## src/rtl/chunked_add_sequencer_pkg.sv

```systemverilog
// ---------------------------------------------------------------------------
// add_seq_pkg
// Shared types and helpers for the chunked add sequencer.
//   add_seq_state_t : sequencer FSM state encoding (IDLE, RUN, DONE)
//   chunk_idx_w()   : width of the chunk index register, at least 1 bit
// ---------------------------------------------------------------------------
package add_seq_pkg;

    typedef enum logic [1:0] {
        IDLE,
        RUN,
        DONE
    } add_seq_state_t;

    // A single-chunk configuration still needs a 1-bit index register.
    function automatic int chunk_idx_w(input int nchunk);
        return (nchunk <= 1) ? 1 : $clog2(nchunk);
    endfunction

endpackage

```

## src/rtl/chunked_add_sequencer_if.sv

```systemverilog
// ---------------------------------------------------------------------------
// chunked_add_sequencer_if
// Operand/result handshake bundle of the chunked add sequencer.
//   in_valid/in_ready   : operand set handshake (producer -> sequencer)
//   in_a, in_b, in_cin  : operands and carry-in
//   out_valid/out_ready : result handshake (sequencer -> consumer)
//   out_sum, out_cout   : result and carry-out
//   busy                : sequencer is in RUN or DONE
//   master : producer/consumer side;  slave : sequencer side
//
// full_adder_intf
// Connection to one BITWIDTH-wide adder slice.
//   a, b, cin : slice operands;  sum, cout : slice result
//   master : slice user;  slave : slice implementation
// ---------------------------------------------------------------------------
interface chunked_add_sequencer_if #(
    parameter int WIDTH = 32
);
    logic             in_valid;
    logic             in_ready;
    logic [WIDTH-1:0] in_a;
    logic [WIDTH-1:0] in_b;
    logic             in_cin;
    logic             out_valid;
    logic             out_ready;
    logic [WIDTH-1:0] out_sum;
    logic             out_cout;
    logic             busy;

    modport master (
        output in_valid, in_a, in_b, in_cin, out_ready,
        input  in_ready, out_valid, out_sum, out_cout, busy
    );

    modport slave (
        input  in_valid, in_a, in_b, in_cin, out_ready,
        output in_ready, out_valid, out_sum, out_cout, busy
    );
endinterface

interface full_adder_intf #(
    parameter int BITWIDTH = 8
);
    logic [BITWIDTH-1:0] a;
    logic [BITWIDTH-1:0] b;
    logic                cin;
    logic [BITWIDTH-1:0] sum;
    logic                cout;

    modport master (output a, b, cin, input sum, cout);
    modport slave  (input a, b, cin, output sum, cout);
endinterface

```

## src/rtl/chunked_add_sequencer_slice.sv

```systemverilog
// ---------------------------------------------------------------------------
// ripple_adder_generic
// Purely combinational BITWIDTH-bit ripple-carry adder slice.
//   fa.a, fa.b, fa.cin : operands and carry-in
//   fa.sum, fa.cout    : sum and carry out of the top bit
// ---------------------------------------------------------------------------
module ripple_adder_generic #(
    parameter int BITWIDTH = 8
) (
    full_adder_intf.slave fa
);

    logic [BITWIDTH-1:0] sum_v;
    logic                carry_v;

    always_comb begin
        sum_v   = '0;
        carry_v = fa.cin;
        for (int unsigned i = 0; i < BITWIDTH; i++) begin
            sum_v[i] = fa.a[i] ^ fa.b[i] ^ carry_v;
            carry_v  = (fa.a[i] & fa.b[i]) | (carry_v & (fa.a[i] ^ fa.b[i]));
        end
    end

    assign fa.sum  = sum_v;
    assign fa.cout = carry_v;

endmodule

```

## src/rtl/chunked_add_sequencer.sv

```systemverilog
// ---------------------------------------------------------------------------
// chunked_add_sequencer
// Wide adder that reuses one CHUNK-bit slice over WIDTH/CHUNK cycles,
// LSB chunk first, with a registered 1-bit carry between chunks.
//   clk  : rising-edge clock
//   rst  : asynchronous active-high reset (aborts any operation)
//   bus  : operand/result handshake (see chunked_add_sequencer_if)
// ---------------------------------------------------------------------------
module chunked_add_sequencer
    import add_seq_pkg::*;
#(
    parameter int WIDTH = 32,
    parameter int CHUNK = 8
) (
    input  logic                    clk,
    input  logic                    rst,
    chunked_add_sequencer_if.slave  bus
);

    localparam int NCHUNK = (CHUNK < 1) ? 1 : WIDTH / CHUNK;
    localparam int IDXW   = chunk_idx_w(NCHUNK);
    localparam logic [IDXW-1:0] LAST_IDX = IDXW'(NCHUNK - 1);

    if (CHUNK < 1) begin : g_bad_chunk
        $error("chunked_add_sequencer: CHUNK must be at least 1");
    end else if (WIDTH % CHUNK != 0) begin : g_bad_width
        $error("chunked_add_sequencer: WIDTH must be a multiple of CHUNK");
    end

    add_seq_state_t   state_q, state_d;
    logic [WIDTH-1:0] a_q, a_d;
    logic [WIDTH-1:0] b_q, b_d;
    logic [WIDTH-1:0] sum_q, sum_d;
    logic             carry_q, carry_d;
    logic             cout_q, cout_d;
    logic [IDXW-1:0]  idx_q, idx_d;
    logic [31:0]      base;

    full_adder_intf #(.BITWIDTH(CHUNK)) slice_if ();

    ripple_adder_generic #(.BITWIDTH(CHUNK)) u_slice (
        .fa (slice_if)
    );

    // Bit offset of the chunk currently being added.
    assign base         = 32'(idx_q) * CHUNK;
    assign slice_if.a   = a_q[base +: CHUNK];
    assign slice_if.b   = b_q[base +: CHUNK];
    assign slice_if.cin = carry_q;

    always_comb begin
        state_d = state_q;
        a_d     = a_q;
        b_d     = b_q;
        sum_d   = sum_q;
        carry_d = carry_q;
        cout_d  = cout_q;
        idx_d   = idx_q;
        case (state_q)
            IDLE: begin
                if (bus.in_valid) begin
                    a_d     = bus.in_a;
                    b_d     = bus.in_b;
                    carry_d = bus.in_cin;
                    idx_d   = '0;
                    state_d = RUN;
                end
            end
            RUN: begin
                sum_d[base +: CHUNK] = slice_if.sum;
                carry_d              = slice_if.cout;
                if (idx_q == LAST_IDX) begin
                    cout_d  = slice_if.cout;
                    idx_d   = '0;
                    state_d = DONE;
                end else begin
                    idx_d = idx_q + IDXW'(1);
                end
            end
            DONE: begin
                if (bus.out_ready) begin
                    state_d = IDLE;
                end
            end
            default: state_d = IDLE;
        endcase
    end

    always_ff @(posedge clk or posedge rst) begin
        if (rst) begin
            state_q <= IDLE;
            a_q     <= '0;
            b_q     <= '0;
            sum_q   <= '0;
            carry_q <= 1'b0;
            cout_q  <= 1'b0;
            idx_q   <= '0;
        end else begin
            state_q <= state_d;
            a_q     <= a_d;
            b_q     <= b_d;
            sum_q   <= sum_d;
            carry_q <= carry_d;
            cout_q  <= cout_d;
            idx_q   <= idx_d;
        end
    end

    assign bus.in_ready  = (state_q == IDLE);
    assign bus.out_valid = (state_q == DONE);
    assign bus.busy      = (state_q != IDLE);
    assign bus.out_sum   = sum_q;
    assign bus.out_cout  = cout_q;

endmodule

```

## src/flat_wrapper.sv

```systemverilog
// flat-port wrapper written by rule: the top's interface ports become plain ports
module chunked_add_sequencer_flat import add_seq_pkg::*;
#(
    parameter int WIDTH = 32,
    parameter int CHUNK = 8
)
  (clk, rst, bus_in_valid, bus_in_a, bus_in_b, bus_in_cin, bus_out_ready, bus_in_ready, bus_out_valid, bus_out_sum, bus_out_cout, bus_busy);
  chunked_add_sequencer_if #(.WIDTH(WIDTH)) bus_i ();
  input  logic clk;
  input  logic rst;
  input wire logic [$bits(bus_i.in_valid)-1:0] bus_in_valid;
  input wire logic [$bits(bus_i.in_a)-1:0] bus_in_a;
  input wire logic [$bits(bus_i.in_b)-1:0] bus_in_b;
  input wire logic [$bits(bus_i.in_cin)-1:0] bus_in_cin;
  input wire logic [$bits(bus_i.out_ready)-1:0] bus_out_ready;
  output wire logic [$bits(bus_i.in_ready)-1:0] bus_in_ready;
  output wire logic [$bits(bus_i.out_valid)-1:0] bus_out_valid;
  output wire logic [$bits(bus_i.out_sum)-1:0] bus_out_sum;
  output wire logic [$bits(bus_i.out_cout)-1:0] bus_out_cout;
  output wire logic [$bits(bus_i.busy)-1:0] bus_busy;
  assign bus_i.in_valid = bus_in_valid;
  assign bus_i.in_a = bus_in_a;
  assign bus_i.in_b = bus_in_b;
  assign bus_i.in_cin = bus_in_cin;
  assign bus_i.out_ready = bus_out_ready;
  assign bus_in_ready = bus_i.in_ready;
  assign bus_out_valid = bus_i.out_valid;
  assign bus_out_sum = bus_i.out_sum;
  assign bus_out_cout = bus_i.out_cout;
  assign bus_busy = bus_i.busy;
  chunked_add_sequencer #(.WIDTH(WIDTH), .CHUNK(CHUNK)) u_core (.clk(clk), .rst(rst), .bus(bus_i));
endmodule
```

## config.mk

```make
export PLATFORM = ihp-sg13g2
export DESIGN_NAME = chunked_add_sequencer_flat
export DESIGN_NICKNAME = d
export VERILOG_FILES = /design/src/rtl/chunked_add_sequencer_pkg.sv /design/src/rtl/chunked_add_sequencer_if.sv /design/src/rtl/chunked_add_sequencer_slice.sv /design/src/rtl/chunked_add_sequencer.sv /design/src/flat_wrapper.sv
export SDC_FILE = /design/constraint.sdc
export NUM_CORES = 1
export LEC_CHECK = 0
export BUFFER_PORTS_ARGS = -buffer_cell sg13g2_buf_2
export CORE_MARGIN = 20
export CORE_UTILIZATION = 59
export CTS_CLUSTER_SIZE = 6
export DETAILED_ROUTE_END_ITERATION = 10
export PLACE_DENSITY = 0.85
export REMOVE_ABC_BUFFERS = 1
export SYNTH_ARGS = -nofsm -noshare
export SYNTH_HDL_FRONTEND = slang
export SYNTH_SLANG_ARGS = --single-unit
export TNS_END_PERCENT = 100
```

## constraint.sdc

```tcl
create_clock -name clk -period 5.1 [get_ports clk]
set_input_delay 0.51 -clock clk [delete_from_list [all_inputs] [get_ports clk]]
set_output_delay 0.51 -clock clk [all_outputs]
set_load 0.05 [all_outputs]
```

==> impl_metrics.prom, run 1 <==
# TYPE chip_impl_metric gauge
chip_impl_metric{name="critical_path_arrival",unit="ps"} 2680
chip_impl_info{name="ctsRootBufferMaster",value="sg13g2_buf_4"} 1
chip_impl_metric{name="detailed_placer_s_ending_hpwl",unit="um"} 12200
chip_impl_metric{name="synth_compound_gate_area_share",unit="%"} 4.98
chip_impl_metric{name="number_of_design_rule_violations_left_by_the_first_detailed_router_iteration",unit=""} 241
chip_impl_metric{name="final.min_clock_period",unit="ps"} 2480
chip_impl_info{name="status",value="finished, violations left"} 1
chip_impl_metric{name="nWellTaps",unit=""} 0
chip_impl_info{name="rsz_0062_raised_after_global_routing",value="false"} 1
chip_impl_metric{name="nNetsFinal",unit=""} 560
chip_impl_metric{name="post_drt_wl_per_cell",unit="um"} 30.0
chip_impl_metric{name="synth_simple_gate_area_share",unit="%"} 7.91
chip_impl_metric{name="die_h",unit="um"} 160
chip_impl_metric{name="cp_data_required_time",unit="ps"} 5300
chip_impl_metric{name="yosys_register_bits",unit=""} 102
chip_impl_metric{name="cts_clock_pin_slew_for_the_worst_setup_and_hold_paths",unit="ps"} 40
chip_impl_metric{name="synth.lib_cells_used.distinct",unit=""} 29
chip_impl_metric{name="ys_seq_area_share",unit="%"} 59.2
chip_impl_metric{name="cts_max_path_buffers",unit=""} 2
chip_impl_metric{name="cts.htree.levels",unit=""} 4
chip_impl_metric{name="coreArea",unit="um^2"} 13500
chip_impl_info{name="worst_hold_path_type",value="reg -> reg"} 1
chip_impl_metric{name="number_of_max_fanout_violations_in_the_final_report",unit=""} 1
chip_impl_metric{name="cts_buffers",unit=""} 17
chip_impl_metric{name="die_width",unit="um"} 160
chip_impl_metric{name="post-route-period-util",unit="%"} 48.6
chip_impl_metric{name="setup_violations",unit=""} 0
chip_impl_metric{name="avgSynthCellArea",unit="um^2"} 23.9
chip_impl_metric{name="ios",unit=""} 105
chip_impl_info{name="worstSetupEndpointType",value="flop"} 1
chip_impl_metric{name="row_count",unit=""} 30
chip_impl_metric{name="post_cts_setup_repair_buffer_count",unit=""} 0
chip_impl_metric{name="skew",unit="ps"} 6.16
chip_impl_info{name="path_class",value="reg -> reg"} 1
chip_impl_metric{name="synth.yosys.warnings",unit=""} 1
chip_impl_info{name="most_common_cell_after_layout_fill_and_taps_aside",value="sg13g2_buf_2"} 1
chip_impl_metric{name="postCtsResizedCells",unit=""} 0
chip_impl_info{name="main_combinational_cell_family_by_area_after_synthesis",value="multiplexers"} 1
chip_impl_metric{name="n_antenna_cell",unit=""} 0
chip_impl_metric{name="place.port_buffers",unit=""} 104
chip_impl_metric{name="total_of_max_cap_violations",unit=""} 0
chip_impl_metric{name="final_layout_size_suffix_gt1_share",unit="%"} 25.1
chip_impl_metric{name="globalplace.congestion",unit=""} 0.576
chip_impl_metric{name="finalWirelength",unit="um"} 15000
chip_impl_metric{name="achievable-frequency",unit="GHz"} 0.403
chip_impl_metric{name="grt_overflow_total",unit=""} 0
chip_impl_metric{name="synthesized_netlist_cell_count",unit=""} 353
chip_impl_metric{name="path_max_fanout",unit=""} 8
chip_impl_metric{name="hold-worst-slack",unit="ps"} 280
chip_impl_info{name="cts_tree",value="built"} 1
chip_impl_info{name="violations_in_the_final_reports",value="fanout limit"} 1
chip_impl_metric{name="drt-vias-per-instance",unit=""} 6.29
chip_impl_metric{name="slew_headroom",unit="%"} 84.7
chip_impl_metric{name="syn2layout_area_growth",unit="%"} 16.5
chip_impl_metric{name="dieArea",unit="um^2"} 25500
chip_impl_metric{name="slew_viol_final",unit=""} 0
chip_impl_metric{name="initial_core_utilization",unit="%"} 62.6
chip_impl_metric{name="drcViolationCount",unit=""} 0
chip_impl_info{name="layout_common_cells",value="sg13g2_buf_2 (104), sg13g2_dfrbpq_1 (102), sg13g2_mux2_1 (69)"} 1
chip_impl_metric{name="synth.area.mux_share",unit="%"} 22.0
chip_impl_metric{name="clkSinkCount",unit=""} 102
chip_impl_metric{name="worstMarginPinSlew",unit="ps"} 384
chip_impl_metric{name="worstSkewPairLatency",unit="ps"} 340
chip_impl_metric{name="mappedNetlistArea",unit="um^2"} 8440
chip_impl_metric{name="xor_and_xnor_fraction_of_the_mapped_netlist_area",unit="%"} 2.58
chip_impl_metric{name="finalSetupTns",unit="ps"} 0
chip_impl_metric{name="drt_pass1_iterations",unit=""} 4
chip_impl_metric{name="postCtsHoldBufs",unit=""} 0
chip_impl_metric{name="route.antenna.remaining_nets",unit=""} 0
chip_impl_metric{name="grt_usage",unit="%"} 8.17
chip_impl_metric{name="pin_count_of_the_biggest_net_entering_global_routing",unit=""} 17
chip_impl_metric{name="grt_antenna_before_repair",unit=""} 0
chip_impl_metric{name="grt_first_pass_wirelength",unit="um"} 23400
chip_impl_info{name="ys.flop_type",value="sg13g2_dfrbpq_1"} 1
chip_impl_info{name="critical_path.startpoint_type",value="flop"} 1
chip_impl_metric{name="timing.final.hold_violations",unit=""} 0
chip_impl_metric{name="first_global_vias",unit=""} 3412
chip_impl_metric{name="via_count_of_the_routed_design",unit=""} 3139
registers in the layout (all words and copies together) (netlist names):
register             cells
u_core.a_q              32
u_core.b_q              32
u_core.bus.out_sum      32
u_core.idx_q             2
u_core.state_q           2
u_core.bus.out_cout      1
u_core.carry_q           1
cell type report:
type / count / area (um^2)
timing repair buffer: 139 / 1200
clock inverter: 10 / 54.4
multi-input combinational: 225 / 3170
clock buffer: 17 / 392
sequential: 102 / 5000
fill: 533 / 3660
inverter: 6 / 32.7
metal layers:
layer	vias up	GRT usage [%]	routed length, um
Metal5	-	0	0
Metal4	0	0.0355	171
Metal3	40	13.1	6860
Metal2	1462	20.3	7950
Metal1	1637	-	-
stage by stage:
stage	area [um^2]	setup WS, ps	cells	util [%]
floorplan	8200	2410	333	-
global placement	9390	2770	472	69.6
detailed placement	9390	2670	472	69.6
CTS	9840	2670	499	72.9
global route	9840	2490	499	72.9
finish	9840	2620	499	72.9
synthesized netlist by cell type, types with 2 or more instances:
| cell | number | share of area (%) |
|---|---|---|
| sg13g2_a21oi_1 | 4 | 0.43 |
| sg13g2_buf_2 | 5 | 0.54 |
| sg13g2_buf_1 | 12 | 1.0 |
| sg13g2_xnor2_1 | 10 | 1.7 |
| sg13g2_nor2_1 | 9 | 0.77 |
| sg13g2_xor2_1 | 5 | 0.86 |
| sg13g2_mux2_1 | 69 | 15 |
| sg13g2_nor3_1 | 9 | 0.97 |
| sg13g2_buf_16 | 2 | 1.1 |
| sg13g2_nor2b_1 | 3 | 0.32 |
| sg13g2_nand2_1 | 40 | 3.4 |
| sg13g2_dfrbpq_1 | 102 | 59 |
| sg13g2_mux4_1 | 16 | 7.2 |
| sg13g2_nand2b_1 | 6 | 0.64 |
| sg13g2_a22oi_1 | 2 | 0.26 |
| sg13g2_nand3_1 | 3 | 0.32 |
| sg13g2_or2_1 | 2 | 0.21 |
| sg13g2_inv_1 | 6 | 0.39 |
| sg13g2_o21ai_1 | 37 | 4.0 |
| sg13g2_nand2_2 | 2 | 0.26 |
critical path, stage by stage (launching register included):
cell             delay (ps)
sg13g2_dfrbpq_1         330
sg13g2_buf_1            290
sg13g2_buf_1            380
sg13g2_mux4_1           410
sg13g2_nor3_1           180
sg13g2_nor4_2            80
sg13g2_o21ai_1          110
sg13g2_a22oi_1          220
sg13g2_xnor2_1          200
sg13g2_o21ai_1          130
cells by family after synthesis:
kind of cell / after synthesis
AO/OA/AOI/OAI: 45
flip-flops: 102
buffers and inverters: 26
XOR/XNOR: 15
multiplexers: 85
AND/OR/NAND/NOR: 80
path summary, 6_finish.rpt:
path / endpoint / from / slack [ps] / cells after the start
max in group asynchronous: u_core.b_q[1]$_DFFE_PP0P_ / rst / 3610 / 6
min: u_core.bus.out_sum[4]$_DFFE_PP0P_ / u_core.bus.out_sum[4]$_DFFE_PP0P_ / 280 / 2
max reg2reg: u_core.bus.out_sum[23]$_DFFE_PP0P_ / u_core.idx_q[0]$_DFFE_PP0P_ / 2620 / 9
min in group asynchronous: u_core.b_q[5]$_DFFE_PP0P_ / rst / 500 / 2
max: u_core.bus.out_sum[23]$_DFFE_PP0P_ / u_core.idx_q[0]$_DFFE_PP0P_ / 2620 / 9
min reg2reg: u_core.bus.out_sum[4]$_DFFE_PP0P_ / u_core.bus.out_sum[4]$_DFFE_PP0P_ / 280 / 2
Power of run 1 is not shown: default switching activity piles up to over one toggle a cycle in this logic, so the estimate is an artifact.
==> inputs of run 2 (changes only) <==
--- a/config.mk
+++ b/config.mk
@@ -7,10 +7,10 @@
 export LEC_CHECK = 0
 export BUFFER_PORTS_ARGS = -buffer_cell sg13g2_buf_2
 export CORE_MARGIN = 20
-export CORE_UTILIZATION = 59
+export CORE_UTILIZATION = 55
 export CTS_CLUSTER_SIZE = 6
 export DETAILED_ROUTE_END_ITERATION = 10
-export PLACE_DENSITY = 0.85
+export PLACE_DENSITY = 0.8
 export REMOVE_ABC_BUFFERS = 1
 export SYNTH_ARGS = -nofsm -noshare
 export SYNTH_HDL_FRONTEND = slang
==> constraint.sdc (replaced) <==
create_clock -name clk -period 2.3 [get_ports clk]
set_input_delay 0.23 -clock clk [delete_from_list [all_inputs] [get_ports clk]]
set_output_delay 0.23 -clock clk [all_outputs]
set_load 0.05 [all_outputs]
==> impl_metrics.prom, run 2 (synthesis results as in run 1) <==
# TYPE chip_impl_metric gauge
chip_impl_info{name="status",value="finished, violations left"} 1
chip_impl_info{name="violations_in_the_final_reports",value="fanout limit"} 1
chip_impl_info{name="critical_path.startpoint_type",value="flop"} 1
chip_impl_info{name="worst_hold_path_type",value="in -> reg"} 1
chip_impl_metric{name="timing.final.hold_violations",unit=""} 0
chip_impl_metric{name="final_layout_size_suffix_gt1_share",unit="%"} 25.8
chip_impl_metric{name="globalplace.congestion",unit=""} 0.539
chip_impl_metric{name="dieArea",unit="um^2"} 26900
chip_impl_metric{name="place.port_buffers",unit=""} 104
chip_impl_metric{name="pin_count_of_the_biggest_net_entering_global_routing",unit=""} 17
chip_impl_info{name="critical_path.slowest_cell",value="sg13g2_mux4_1"} 1
chip_impl_metric{name="slew_headroom",unit="%"} 89.3
chip_impl_info{name="worst_path_most_repeated_cell",value="sg13g2_nand2_1"} 1
chip_impl_metric{name="post_cts_setup_repair_buffer_count",unit=""} 0
chip_impl_metric{name="post-route-period-util",unit="%"} 83.9
chip_impl_metric{name="clkSinkCount",unit=""} 102
chip_impl_info{name="cts_tree",value="built"} 1
chip_impl_metric{name="final.min_clock_period",unit="ps"} 1930
chip_impl_metric{name="grt_antenna_before_repair",unit=""} 0
chip_impl_metric{name="critical_path.n_buffers_inverters",unit=""} 3
chip_impl_metric{name="detailed_placer_s_ending_hpwl",unit="um"} 12000
chip_impl_info{name="cp_top_family",value="buffers and inverters"} 1
chip_impl_metric{name="cts.htree.levels",unit=""} 4
chip_impl_metric{name="grt_usage",unit="%"} 7.48
chip_impl_info{name="rsz_0062_raised_after_global_routing",value="false"} 1
chip_impl_metric{name="nWellTaps",unit=""} 0
chip_impl_info{name="ctsRootBufferMaster",value="sg13g2_buf_4"} 1
chip_impl_metric{name="slew_viol_final",unit=""} 0
chip_impl_metric{name="syn2layout_area_growth",unit="%"} 17.2
chip_impl_info{name="most_common_cell_after_layout_fill_and_taps_aside",value="sg13g2_buf_2"} 1
chip_impl_metric{name="skew",unit="ps"} 9.08
chip_impl_metric{name="setup_violations",unit=""} 0
chip_impl_metric{name="postCtsHoldBufs",unit=""} 0
chip_impl_metric{name="route.antenna.remaining_nets",unit=""} 0
chip_impl_metric{name="coreArea",unit="um^2"} 14900
chip_impl_metric{name="worstSkewPairLatency",unit="ps"} 340
chip_impl_metric{name="drt_pass1_iterations",unit=""} 4
chip_impl_metric{name="critical_path_arrival",unit="ps"} 2130
chip_impl_metric{name="achievable-frequency",unit="GHz"} 0.518
chip_impl_metric{name="area_post_placement",unit="um^2"} 9450
chip_impl_metric{name="drcViolationCount",unit=""} 0
chip_impl_metric{name="row_count",unit=""} 32
chip_impl_metric{name="layout.cell_area.non_filler",unit="um^2"} 9890
chip_impl_metric{name="nNetsFinal",unit=""} 564
chip_impl_metric{name="max_stage_delay",unit="ps"} 330
chip_impl_metric{name="total_of_max_cap_violations",unit=""} 0
chip_impl_metric{name="cts_max_path_buffers",unit=""} 2
chip_impl_metric{name="die_h",unit="um"} 164
chip_impl_metric{name="cp_data_required_time",unit="ps"} 2500
chip_impl_metric{name="cts_buffers",unit=""} 17
chip_impl_metric{name="die_width",unit="um"} 164
chip_impl_metric{name="grt_overflow_total",unit=""} 0
chip_impl_metric{name="initial_core_utilization",unit="%"} 56.6
chip_impl_metric{name="number_of_max_fanout_violations_in_the_final_report",unit=""} 1
chip_impl_metric{name="path_max_fanout",unit=""} 8
chip_impl_metric{name="postCtsResizedCells",unit=""} 0
chip_impl_metric{name="ios",unit=""} 105
chip_impl_metric{name="number_of_design_rule_violations_left_by_the_first_detailed_router_iteration",unit=""} 145
chip_impl_metric{name="finalWirelength",unit="um"} 14800
chip_impl_info{name="layout_common_cells",value="sg13g2_buf_2 (108), sg13g2_dfrbpq_1 (102), sg13g2_mux2_1 (69)"} 1
chip_impl_metric{name="post_drt_wl_per_cell",unit="um"} 29.4
chip_impl_metric{name="drt-vias-per-instance",unit=""} 6.22
chip_impl_info{name="path_class",value="reg -> reg"} 1
chip_impl_info{name="timing.critical_path.cells",value="buf_8, buf_1, buf_2, mux4_1, nand2_1, nand2_1, a21oi_1, a22oi_1, xnor2_1, o21ai_1"} 1
chip_impl_metric{name="first_global_vias",unit=""} 3427
chip_impl_info{name="worstSetupEndpointType",value="flop"} 1
chip_impl_metric{name="cts_clock_pin_slew_for_the_worst_setup_and_hold_paths",unit="ps"} 40
chip_impl_metric{name="n_antenna_cell",unit=""} 0
chip_impl_metric{name="worstMarginPinSlew",unit="ps"} 267
chip_impl_metric{name="grt_first_pass_wirelength",unit="um"} 22300
chip_impl_metric{name="via_count_of_the_routed_design",unit=""} 3127
[run 2: cell types whose count changed in the layout (fill, tap and decap cells not counted), sizes merged]
cell / before / now
buf: 156 / 160
[run 2: routing by layer]
metal   vias up  wire length [um]  GRT usage [%]
Metal1     1651                 -              -
Metal2     1439              7380           17.3
Metal3       37              7220           13.1
Metal4        0               172              0
Metal5        -                 0              0
[run 2: cell type report]
cell class                 count  area (um^2)
clock buffer                  17          392
clock inverter                10         54.4
fill                         674         5030
inverter                       6         32.7
multi-input combinational    225         3170
sequential                   102         5000
timing repair buffer         143         1250
[run 2: path summary, 6_finish.rpt]
kind / start / slack, ps / endpoint / cells after the start
worst max-delay path: u_core.idx_q[0]$_DFFE_PP0P_ / 370 / u_core.bus.out_sum[15]$_DFFE_PP0P_ / 10
worst min register to register: u_core.bus.out_sum[29]$_DFFE_PP0P_ / 280 / u_core.bus.out_sum[29]$_DFFE_PP0P_ / 2
max in group asynchronous: rst / 1330 / u_core.a_q[14]$_DFFE_PP0P_ / 5
worst max register to register: u_core.idx_q[0]$_DFFE_PP0P_ / 370 / u_core.bus.out_sum[15]$_DFFE_PP0P_ / 10
min in group asynchronous: rst / 230 / u_core.b_q[12]$_DFFE_PP0P_ / 2
worst min-delay path: bus_in_b[5] / 80 / u_core.b_q[5]$_DFFE_PP0P_ / 2
[run 2: stage by stage]
| stage | hold slack, ps | setup WS, ps | TNS, ps | utilization, % | std cells |
|---|---|---|---|---|---|
| 3_5_place_dp | 275 | 389 | 0 | 63.3 | 476 |
| 2_1_floorplan | 299 | -392 | -20120 | - | 333 |
| 5_1_grt | 34.6 | 206 | 0 | 66.3 | 503 |
| 4_1_cts | 66.0 | 374 | 0 | 66.3 | 503 |
| 3_3_place_gp | 270 | 483 | 0 | 63.3 | 476 |
| 6_report | 78.5 | 370 | 0 | 66.3 | 503 |
[run 2: worst reg2reg max path, stage by stage (launching register included)]
cell and delay, ps:
sg13g2_dfrbpq_1 250, sg13g2_buf_8 130, sg13g2_buf_1 140, sg13g2_buf_2 210, sg13g2_mux4_1 330, sg13g2_nand2_1 90
sg13g2_nand2_1 70, sg13g2_a21oi_1 70, sg13g2_a22oi_1 160, sg13g2_xnor2_1 200, sg13g2_o21ai_1 130
Power of run 2 is left out for the same reason.
